==> src/rtl/seq_det_mealy_param.sv <==
// Parameterised Mealy serial pattern detector with a loadable pattern,
// overlapping/non-overlapping modes and a saturating match counter.
module seq_det_mealy_param #(
    parameter int NBITS = 3,
    parameter int CNT_W = 8
) (
    input  logic                       clk,
    input  logic                       reset,
    input  logic                       en,
    input  logic                       in_,
    input  logic                       overlap,
    input  logic                       cfg_load,
    input  logic [NBITS-1:0]           cfg_pattern,
    input  logic                       clr_cnt,
    output logic                       out,
    output logic [CNT_W-1:0]           match_cnt,
    output logic                       sticky,
    output logic [$clog2(NBITS+1)-1:0] fill
);

    localparam int FW = $clog2(NBITS+1);
    localparam logic [FW-1:0] FULL = FW'(NBITS-1);

    // Alternating ...0101 with a 1 in the LSB, e.g. 101 for three bits.
    function automatic logic [NBITS-1:0] reset_pattern();
        logic [NBITS-1:0] r;
        for (int i = 0; i < NBITS; i++) begin
            r[i] = (i % 2 == 0);
        end
        return r;
    endfunction

    localparam logic [NBITS-1:0] RST_PAT = reset_pattern();

    logic [NBITS-1:0] pat;
    logic [NBITS-2:0] hist;
    logic [NBITS-1:0] win;
    logic             accept;
    logic             full;

    // Candidate window: stored history with the current bit appended.
    assign win    = {hist, in_};
    assign accept = en & ~cfg_load;
    assign full   = (fill == FULL);
    assign out    = ~reset & accept & full & (win == pat);

    // History, fill level, pattern and match bookkeeping.
    always_ff @(posedge clk or posedge reset) begin
        if (reset) begin
            pat       <= RST_PAT;
            hist      <= '0;
            fill      <= '0;
            match_cnt <= '0;
            sticky    <= 1'b0;
        end else begin
            if (cfg_load) begin
                pat  <= cfg_pattern;
                hist <= '0;
                fill <= '0;
            end else if (en) begin
                if (out && !overlap) begin
                    hist <= '0;
                    fill <= '0;
                end else begin
                    hist <= win[NBITS-2:0];
                    if (!full) begin
                        fill <= fill + FW'(1);
                    end
                end
            end

            if (clr_cnt) begin
                match_cnt <= '0;
                sticky    <= 1'b0;
            end else if (out) begin
                sticky <= 1'b1;
                if (match_cnt != {CNT_W{1'b1}}) begin
                    match_cnt <= match_cnt + CNT_W'(1);
                end
            end
        end
    end

endmodule

==> config.mk <==
export PLATFORM = asap7
export DESIGN_NAME = seq_det_mealy_param
export DESIGN_NICKNAME = d
export VERILOG_FILES = /design/src/rtl/seq_det_mealy_param.sv
export SDC_FILE = /design/constraint.sdc
export NUM_CORES = 1
export LEC_CHECK = 0
export BUFFER_PORTS_ARGS = -buffer_cell BUFx2_ASAP7_75t_R
export CORE_UTILIZATION = 55
export CORNER = BC
export DETAILED_ROUTE_END_ITERATION = 6
export HOLD_SLACK_MARGIN = 3.0
export PLACE_DENSITY = 0.8
export SETUP_SLACK_MARGIN = 20.0
export SYNTH_ARGS = -nofsm -noshare
export SYNTH_HDL_FRONTEND = slang
export SYNTH_SLANG_ARGS = --single-unit
==> constraint.sdc <==
# times in ps, capacitances in fF
create_clock -name clk -period 210 [get_ports clk]
set_clock_uncertainty 20 [all_clocks]
set_input_delay 42 -clock clk [delete_from_list [all_inputs] [get_ports clk]]
set_output_delay 42 -clock clk [all_outputs]
set_load 2 [all_outputs]
==> impl_results.md, run 1 <==
- DP HPWL: between 200 and 250 microns
- Chip width: 7.207 microns
- Antenna Nets Post-Route: 0
- Power per cell area: 8780 nW/um^2
- CP bufs+invs: 1
- Clock Tree Root: BUFx2
- Skew-Pair Late Insertion Delay: 32 ps
- Top-Level Pins: 22
- H-tree depth: 1
- Critical path class: flop to primary output
- Status: finished, violations left
- Synthesis-to-layout area growth: 39.10%
- Wire per inst: about 1.7 microns
- Share of cells above drive strength 1: 46.34%
- RSZ-0062 raised after global routing: true
- Pre-antenna DRT Iters: 2
- Critical path's top delay family: flip-flops
- Maximum clock rate: between 4000 and 5000 MHz
- Final setup margin: -7.338 ps
- Vias per inst: 6.200
- CP max stage delay: between 40 and 50 ps
- GR Util All Layers: slightly above 8%
- Seq/Total Area, Yosys: about two fifths
- Clock-pin slew of the registers on the worst-case setup and hold paths: between 15 and 20 ps
- Period minus WS final: 217.3 ps
- Max Root-Sink Buffers: 2
- Failing checks: negative setup slack
- Initial Util: approximately 60%
- IO Port Bufs: 21
- P_leak: between 10 and 15 nW
- Core area: 24.93 sq um
- # nets final: 176
- Initial drt markers: 18
- Pin count of the biggest net entering global routing: 13
- Placed Cells: ~180
- Via Count: 1,240
- Final Setup Violations: 1
- DRC Markers: 0
- Worst min path class: input port to flop
- Critical Path Start Type: flop
- CP Data Arrival Time: roughly 160 ps
- # clock sinks: 16
- Die Ht: about 7.2 microns
- Cell Chain, Critical Path: XOR2x2 -> NOR3x1 -> AND2x2 -> BUFx3
- Die Area: 51.94 sq um
- Vias in the first global route: 1,193
- Post-route cell area: 20.75 sq um
- Final Core Density: between 80% and 90%
- First-pass GRT wire length: about 530 microns
- CTS tree: built
- Fill count: 103
- IR drop worst, VDD: 0.004361 V
- Mapped Area: 14.92 sq um
- Rows: 18
- Placer congestion estimate: just under 0.5
- CP Max Fanout: 2
- WP data required: 148 ps
- Antenna Cells: 0
- Post-Synthesis Cells: between 100 and 150
- CP endpoint kind: primary output
- Global route overflow: 0
- Synth cell types: 29
- Mean Syn Cell Area: between 0.1 and 0.15 sq um
- Slew Limit Headroom: 79.64%
- Yosys reg bits: 16
- WL final: 331 microns
- Slowest CP cell: DFFASRHQNx1
- Placed Area: roughly 19 sq um
- Total power: 0.1822 mW
- Yosys warnings: 1
- Final period utilization: 103.5%
- Finished Layout Cells: 200
- CTS Buf Count: 3
- Total of max-cap violations: 0
- Worst R2R Setup Slack: about 10 ps
- Hold Fails Final Rpt: 0
- Tightest Pin Transition: about 65 ps
- Slew Limit Fails: 0
## stage by stage
step	hold WS (ps)	worst slack (ps)	setup TNS [ps]
global placement	22.20	18.85	0
floorplan	16.03	20.76	0
finish	8.053	-7.338	-7.338
detailed placement	23.22	17.63	0
CTS	7.503	-11.98	-11.98
global route	7.158	-13.43	-13.43
## cells by family after synthesis
| group | Yosys count | share of synthesized area [%] |
|---|---|---|
| xor+xnor | 2 | 2.151 |
| compound gates | 22 | 21.21 |
| buf+inv | 21 | 6.549 |
| flops | 16 | 40.66 |
| other cells | 1 | 0.2933 |
| simple gates | 43 | 29.13 |
## cell type report
cell class,count,area (sq um),area share [%]
sequential,16,6.065,29.23
timing repair buffer,43,3.630,17.50
tie,16,0.6998,3.373
tap,36,1.050,5.060
clock buffer,3,0.2187,1.054
multi-input combinational,67,8.194,39.49
inverter,19,0.8894,4.287
## sequential cells by signal, summed over array words and instances (netlist names)
register and flops:
pat 3, fill 2, match_cnt 8, sticky 1, hist 2
## worst paths after layout
path / startpoint / end / cells after the start
max in group asynchronous: reset / match_cnt[0]$_DFFE_PP0P_ / 4
worst min-delay path: clr_cnt / match_cnt[7]$_DFFE_PP0P_ / 3
worst max-delay path: pat[2]$_DFFE_PP1P_ / out / 4
worst min register to register: match_cnt[7]$_DFFE_PP0P_ / match_cnt[7]$_DFFE_PP0P_ / 1
min in group asynchronous: reset / hist[0]$_DFFE_PP0P_ / 3
worst max register to register: pat[1]$_DFFE_PP0P_ / match_cnt[4]$_DFFE_PP0P_ / 7
## synthesized netlist by cell type
cell type / n / area, sq um
BUFx2: 2 / 0.1458
AO32x1: 3 / 0.3499
OR4x2: 2 / 0.2333
NAND3x1: 1 / 0.1604
AOI21x1: 1 / 0.1166
OR3x1: 5 / 0.4374
NOR2x1: 4 / 0.3499
OA31x2: 1 / 0.2187
TIEHIx1: 1 / 0.04374
AND5x1: 2 / 0.2333
AO31x2: 5 / 1.166
OR4x1: 5 / 0.5103
DFFASRHQNx1: 16 / 6.065
AOI221x1: 1 / 0.2041
OR2x2: 1 / 0.08748
OR5x1: 1 / 0.1166
XOR2x2: 2 / 0.3208
AND3x1: 8 / 0.6998
NOR3x1: 3 / 0.4811
OAI21x1: 1 / 0.1166
OR3x2: 1 / 0.1021
AO21x1: 3 / 0.2624
NAND2x1: 4 / 0.3499
INVx1: 19 / 0.8311
AND2x2: 4 / 0.3499
AND4x1: 1 / 0.1021
OA211x2: 1 / 0.1166
OA21x2: 6 / 0.6124
OR3x4: 1 / 0.1312
## layout by cell type, fill, tap and decap left out
cell type / instances
AND2x2: 4
AND3x1: 8
AND4x1: 1
AND5x2: 2
AO21x1: 3
AO31x2: 5
AO32x1: 3
AOI21x1: 1
AOI221x1: 1
BUFx12f: 1
BUFx2: 28
BUFx3: 16
BUFx6f: 1
DFFASRHQNx1: 16
INVx1: 16
INVx2: 2
INVx3: 1
NAND2x1: 4
NAND3x1: 1
NOR2x1: 4
NOR3x1: 3
OA211x2: 1
OA21x2: 6
OA31x2: 1
OAI21x1: 1
OR2x2: 1
OR3x1: 5
OR3x2: 1
OR3x4: 1
OR4x1: 4
OR4x2: 3
OR5x1: 1
TIEHIx1: 16
XOR2x2: 2
## per-layer routing
layer / track usage (%) / wire (microns)
M2: 15.66 / 104
M3: 18.24 / 171
M4: 2.459 / 38
M5: 3.769 / 16
M6: 0 / 0
M7: 0 / 0
## worst reg2reg max path: cells and delay by family (launching register included)
| family | cells | stage delay, ps |
|---|---|---|
| simple gates | 2 | 37 |
| xor+xnor | 1 | 27 |
| compound gates | 1 | 17 |
| buf+inv | 3 | 39 |
| flops | 1 | 49 |
## power by group
part | switching [mW] | internal, mW
Sequential | 0.00372 | 0.0761
Clock | 0.0340 | 0.0195
Combinational | 0.0257 | 0.0231
## repair_timing
action / CTS / global route
setup buffers: 4 / 5
endpoints found under the hold margin: 11 / 0
setup endpoints to repair: 5 / 9
pin swaps: 6 / 10
hold buffers: 5 / 0
gates resized for setup: 7 / 5
No activity file was read; power rests on OpenSTA's default activity.
==> inputs of run 2 (changes only) <==
--- a/config.mk
+++ b/config.mk
@@ -6,10 +6,12 @@
 export NUM_CORES = 1
 export LEC_CHECK = 0
 export BUFFER_PORTS_ARGS = -buffer_cell BUFx2_ASAP7_75t_R
+export CAP_MARGIN = 0
 export CORE_UTILIZATION = 55
 export CORNER = BC
 export DETAILED_ROUTE_END_ITERATION = 6
 export HOLD_SLACK_MARGIN = 3.0
+export MAX_ROUTING_LAYER = M5
 export PLACE_DENSITY = 0.8
 export SETUP_SLACK_MARGIN = 20.0
 export SYNTH_ARGS = -nofsm -noshare
==> run 2 against run 1 <==
The run still ends with negative setup slack unresolved. Non-clock buffer count stayed put. Die area stayed put. Maximum frequency is 0.95% lower. Worst setup slack worse by 2.1 ps. Final area hardly changed. Global-route usage is 2.3 points higher. Count of clock-buffer cells in the layout stayed put. Hold slack better by 0.072 ps. Sequential share of layout area hardly changed. Critical endpoint unchanged.
==> impl_results.md, run 2 (synthesized netlist as in run 1, its figures left out) <==
- Status: finished, violations left
- Failing checks: negative setup slack
- Fill count: 103 (unchanged)
- Area of the multi-input gates: 8.194 sq um (unchanged)
- Total power: 0.1850 mW (+1.6%)
- Biggest registers after layout: match_cnt x8, pat x3
- M4 layer usage reported by global route: 2.213% (-0.25 points)
- # nets final: 176 (unchanged)
- Final Core Density: 83.16% (about the same)
- GR Util All Layers: 10.50% (+2.3 points)
- Max FFs per register: 8 (unchanged)
- Most frequent cells in the layout: BUFx2, INVx1, DFFASRHQNx1, TIEHIx1, BUFx3
- Seq. cell area: 6.065 sq um (unchanged)
- Initial Util: 59.82% (unchanged)
- NetSw: 0.06552 mW (+3.3%)
- DP HPWL: 245 microns (about the same)
- Reg power frac: 43.1% (-0.7 points)
- Critical path class: flop to primary output
- Most flop-heavy register: match_cnt
- Vias per inst: 6.250 (+0.81%)
- Wire per inst: 1.685 microns (+1.8%)
- Gate power share: 27.3% (+0.5 points)
- Hold Fails Final Rpt: 0 (unchanged)
- WP data required: 148 ps (about the same)
- IO Port Bufs: 21 (unchanged)
- Slew Limit Fails: 0 (unchanged)
- Final setup margin: -9.424 ps (-2.086 ps)
- WL final: 337 microns (+1.8%)
- Placer congestion estimate: 0.5334 (+7.4%)
- Clock power frac: 29.7% (+0.4 points)
- Synthesis-to-layout area growth: 39.01% (about the same)
- Clock-pin slew of the registers on the worst-case setup and hold paths: 20 ps (about the same)
- # clock sinks: 16 (unchanged)
- Chip width: 7.207 microns (unchanged)
- P_leak: 11.25 nW (-0.96%)
- Power Internal: 0.1195 mW (+0.66%)
- Global-route layer with the greatest usage: M3
- CP Data Arrival Time: 157 ps (+2 ps)
- Top-Level Pins: 22 (unchanged)
- Global route overflow: 0 (unchanged)
- Antenna Nets Post-Route: 0 (unchanged)
- Pre-antenna DRT Iters: 3 (+1)
- M3 Use GR: 17.86% (-0.37 points)
- Core area: 24.93 sq um (unchanged)
- CTS tree: built
- Max Root-Sink Buffers: 2 (unchanged)
- Die Area: 51.94 sq um (unchanged)
- Power per cell area: 8925 nW/um^2 (+1.6%)
- Final period utilization: 104.5% (+0.99 points)
- Cell Chain, Critical Path: XOR2x2 -> NOR3x1 -> AND2x2 -> BUFx3
- Critical Path Start Type: flop
- Total negative slack: -9.424 ps (-2.086 ps)
- Worst min path class: input port to flop
- Most common cell after layout, fill and taps aside: BUFx2
- Initial drt markers: 40 (+22)
- Sw Ratio: 35.41% (+0.59 points)
- Share of cells above drive strength 1: 46.34% (unchanged)
- DRC Markers: 0 (unchanged)
- Tightest Pin Transition: 64.68 ps (-0.4641 ps)
- Antenna Cells: 0 (unchanged)
- H-tree depth: 1 (unchanged)
- Period minus WS final: 219.4 ps (+2.086 ps)
- Skew-Pair Late Insertion Delay: 32 ps (about the same)
- CP Max Fanout: 2 (unchanged)
- Rows: 18 (unchanged)
- M2 usage in global routing: 15.81% (+0.15 points)
- RSZ-0062 raised after global routing: true
- Hold slack final: 8.125 ps (+0.07197 ps)
- IR drop worst, VDD: 0.003740 V (-14%)
- Maximum clock rate: 4557 MHz (-0.95%)
- Die Ht: 7.207 microns (unchanged)
- Final Setup Violations: 1 (unchanged)
- First-pass GRT wire length: 520 microns (-1.3%)
- Via Count: 1,250 (+0.81%)
- Slowest CP cell: DFFASRHQNx1
- Slew Limit Headroom: 79.79% (+0.14 points)
- CP max stage delay: 47 ps (about the same)
- Vias in the first global route: 1,187 (-0.50%)
- CTS Buf Count: 3 (unchanged)
- Pin count of the biggest net entering global routing: 13 (unchanged)
- CP endpoint kind: primary output
- Total of max-cap violations: 0 (unchanged)
- Clock Tree Root: BUFx2
-- run 2: cell types whose count changed in the layout (fill, tap and decap cells not counted) --
cell / delta
INVx3: -1
INVx2: +1
-- run 2: layer usage --
| metal | vias to the layer above | wire (microns) |
|---|---|---|
| M3 | 86 | 175 |
| M5 | 0 | 13 |
| M4 | 16 | 33 |
| M7 | - | 0 |
| M1 | 476 | - |
| M2 | 672 | 115 |
| M6 | 0 | 0 |
-- run 2: power by group through the flow --
stage | sequential, mW | combinational, mW | clock (mW)
2_1_floorplan | 0.0823 | 0.0300 | 0
3_3_place_gp | 0.0819 | 0.0427 | 0
3_5_place_dp | 0.0822 | 0.0434 | 0
4_1_cts | 0.0800 | 0.0461 | 0.0546
5_1_grt | 0.0799 | 0.0521 | 0.0583
6_report | 0.0797 | 0.0504 | 0.0549
-- run 2: repair_timing --
item	in CTS	in global routing
hold buffers	5	0
setup endpoints to repair	5	7
endpoints found under the hold margin	11	0
gates resized for setup	7	4
pin swaps	5	12
setup buffers	4	5
-- run 2: final timing paths --
kind / from / end / slack [ps] / cells after the start
max in group asynchronous: reset / match_cnt[0]$_DFFE_PP0P_ / 113 / 4
setup / recovery: pat[2]$_DFFE_PP1P_ / out / -9 / 4
hold reg to reg: match_cnt[7]$_DFFE_PP0P_ / match_cnt[7]$_DFFE_PP0P_ / 23 / 1
setup reg to reg: fill[1]$_DFFE_PP0P_ / match_cnt[4]$_DFFE_PP0P_ / 12 / 7
hold / removal: clr_cnt / match_cnt[7]$_DFFE_PP0P_ / 8 / 3
min in group asynchronous: reset / fill[1]$_DFFE_PP0P_ / 12 / 3
-- run 2: metrics by stage --
stage | instances | setup WS, ps | area (sq um)
after floorplan | 120 | 20.76 | 15.57
final | 200 | -9.424 | 20.73
after global routing | 200 | -12.12 | 20.73
after detailed placement | 183 | 17.53 | 18.71
after CTS | 195 | -10.78 | 20.09
after global placement | 183 | 18.81 | 18.71
-- run 2: layout make-up --
class / count / share of cell area (%)
Clock buffer: 3 / 1.055
Inverter: 19 / 4.219
Multi-Input combinational cell: 67 / 39.52
Sequential cell: 16 / 29.25
Tap cell: 36 / 5.063
Tie cell: 16 / 3.376
Timing Repair Buffer: 43 / 17.51
-- run 2: critical path: cells and delay by family (launching register included) --
| family | cells | cell delay [ps] |
|---|---|---|
| buffers and inverters | 1 | 14 |
| XOR/XNOR | 1 | 31 |
| AND/OR/NAND/NOR | 2 | 32 |
| flip-flops | 1 | 47 |
==> inputs of run 3 (changes only) <==
--- a/config.mk
+++ b/config.mk
@@ -7,10 +7,10 @@
 export LEC_CHECK = 0
 export BUFFER_PORTS_ARGS = -buffer_cell BUFx2_ASAP7_75t_R
 export CAP_MARGIN = 0
+export CORE_MARGIN = 0.75
 export CORE_UTILIZATION = 55
 export CORNER = BC
 export DETAILED_ROUTE_END_ITERATION = 6
-export HOLD_SLACK_MARGIN = 3.0
 export MAX_ROUTING_LAYER = M5
 export PLACE_DENSITY = 0.8
 export SETUP_SLACK_MARGIN = 20.0
==> run 3 against run 2 <==
Combinational power barely moved. Critical path depth unchanged. Largest power group unchanged. The flow still finishes with violations (negative setup slack). Wire length fell by 3.9%. Critical path type unchanged.
==> impl_results.md, run 3 (synthesized netlist as in run 1, its figures left out) <==
- NetSw: 0.06772 mW (+3.4%)
- Antenna Cells: 0 (unchanged)
- Die Area: 44.98 sq um (-13%)
- CP Max Fanout: 2 (unchanged)
- Most frequent cells in the layout: BUFx3, BUFx2, DFFASRHQNx1, TIEHIx1, INVx1
- Pre-antenna DRT Iters: 3 (unchanged)
- Sw Ratio: 32.50% (-2.9 points)
- Die Ht: 6.707 microns (-6.9%)
- Initial drt markers: 14 (-65%)
- Final Setup Violations: 1 (unchanged)
- Share of cells above drive strength 1: 49.40% (+3.1 points)
- Wire per inst: 1.573 microns (-6.7%)
- RSZ-0062 raised after global routing: true
- H-tree depth: 1 (unchanged)
- Biggest registers after layout: match_cnt x8, pat x3
- Most common cell after layout, fill and taps aside: BUFx3
- Global route overflow: 0 (unchanged)
- Most flop-heavy register: match_cnt
- # clock sinks: 16 (unchanged)
- Chip width: 6.707 microns (-6.9%)
- CTS tree: built
- Maximum clock rate: 4559 MHz (about the same)
- Total power: 0.2083 mW (+13%)
- Synthesis-to-layout area growth: 43.89%
- Slowest CP cell: DFFASRHQNx1
- GR Util All Layers: 12.42% (+1.9 points)
- Placer congestion estimate: 0.5424 (+1.7%)
- Clock power frac: 37.8% (+8.1 points)
- WP data required: 148 ps (about the same)
- Final period utilization: 104.4% (about the same)
- Slew Limit Fails: 0 (unchanged)
- Tightest Pin Transition: 69.46 ps (+4.781 ps)
- Skew-Pair Late Insertion Delay: 33 ps (+2 ps)
- DP HPWL: 235.2 microns (-4.0%)
- IO Port Bufs: 21 (unchanged)
- Critical Path Start Type: flop
- Via Count: 1,261 (+0.88%)
- Max FFs per register: 8 (unchanged)
- Vias in the first global route: 1,194 (+0.59%)
- Worst min path class: input port to flop
- Total of max-cap violations: 0 (unchanged)
- Vias per inst: 6.121 (-2.1%)
- DRC Markers: 0 (unchanged)
- CTS Buf Count: 3 (unchanged)
- WL final: 324 microns (-3.9%)
- IR drop worst, VDD: 0.005036 V (+35%)
- Cell Chain, Critical Path: XOR2x2 -> NOR3x1 -> AND2x2 -> BUFx3
- Clock Tree Root: BUFx2
- Power per cell area: 9708 nW/um^2 (+8.8%)
- CP Data Arrival Time: 157 ps (about the same)
- Placed Cells: 185 (+1.1%)
- Max Root-Sink Buffers: 2 (unchanged)
- Antenna Nets Post-Route: 0 (unchanged)
- P_leak: 12.26 nW (+9.0%)
- Placed Area: 18.76 sq um (+0.31%)
- Failing checks: negative setup slack
- Power Internal: 0.1406 mW (+18%)
- Period minus WS final: 219.3 ps (-0.08376 ps)
- Status: finished, violations left
- # nets final: 179 (+1.7%)
- Reg power frac: 38.2% (-4.9 points)
- Top-Level Pins: 22 (unchanged)
- Clock-pin slew of the registers on the worst-case setup and hold paths: 23 ps (+3 ps)
- Rows: 19 (+1)
- Pin count of the biggest net entering global routing: 13 (unchanged)
- Hold Fails Final Rpt: 0 (unchanged)
- Core area: 26.59 sq um (+6.7%)
- Total negative slack: -9.340 ps (+0.08376 ps)
- Critical path class: flop to primary output
- Finished Layout Cells: 206 (+3.0%)
- CP max stage delay: 48 ps (about the same)
- Final setup margin: -9.340 ps (+0.08376 ps)
- First-pass GRT wire length: 520 microns (unchanged)
- Slew Limit Headroom: 78.29% (-1.5 points)
- Initial Util: 56.08% (-3.7 points)
- Gate power share: 24.1% (-3.2 points)
- Post-route cell area: 21.46 sq um (+3.5%)
- CP endpoint kind: primary output
==> run 3: final timing paths <==
check	startpoint	end	slack (ps)	cells past startpoint
max	pat[1]$_DFFE_PP0P_	out	-9	4
min	cfg_pattern[0]	pat[0]$_DFFE_PP1P_	1	2
max reg2reg	fill[1]$_DFFE_PP0P_	match_cnt[4]$_DFFE_PP0P_	8	7
min reg2reg	match_cnt[7]$_DFFE_PP0P_	match_cnt[7]$_DFFE_PP0P_	23	1
max in group asynchronous	reset	fill[0]$_DFFE_PP0P_	122	3
min in group asynchronous	reset	sticky$_DFFE_PP0P_	1	2
==> run 3: per-layer routing <==
layer	wire length [microns]	global-route usage [%]
M4	24	2.348
M5	10	2.738
M3	173	21.63
M2	115	19.26
M6	0	-
M7	0	-
==> run 3: metrics by stage <==
step / hold WS [ps] / setup WS (ps) / util, %
detailed placement: 22.93 / 17.08 / 70.56
global placement: 23.17 / 19.06 / 70.56
finish: 1.374 / -9.340 / 80.70
global route: -0.02991 / -13.94 / 80.70
CTS: 0.7498 / -6.839 / 76.26
floorplan: 16.03 / 20.76 / -
==> run 3: layout make-up <==
cell class | instances | area (sq um)
Clock buffer | 4 | 0.3937
Fill cell | 122 | 5.132
Inverter | 19 | 0.9040
Multi-Input combinational cell | 67 | 8.325
Sequential cell | 16 | 6.065
Tap cell | 38 | 1.108
Tie cell | 16 | 0.6998
Timing Repair Buffer | 46 | 3.966
==> run 3: worst max-delay path: cells and delay by family, from the launching register on <==
family | cells | cell delay (ps)
xor gates and xnor gates | 1 | 30
buffers and inverters | 1 | 14
DFF | 1 | 48
and+or+nand+nor | 2 | 31
==> run 3: what timing repair did <==
item | 4_1_cts | 5_1_grt
cloned | 0 | 0
setup buffers | 7 | 7
setup endpoints to repair | 8 | 15
endpoints found under the hold margin | 2 | 2
hold buffers | 1 | 2
pin swaps | 5 | 13
gates resized for setup | 9 | 8
==> run 3: power groups by stage <==
stage | Combinational (mW) | Sequential (mW) | Clock [mW]
2_1_floorplan | 0.0300 | 0.0823 | 0
3_3_place_gp | 0.0428 | 0.0820 | 0
3_5_place_dp | 0.0432 | 0.0822 | 0
4_1_cts | 0.0467 | 0.0796 | 0.0781
5_1_grt | 0.0524 | 0.0798 | 0.0832
6_report | 0.0501 | 0.0795 | 0.0787
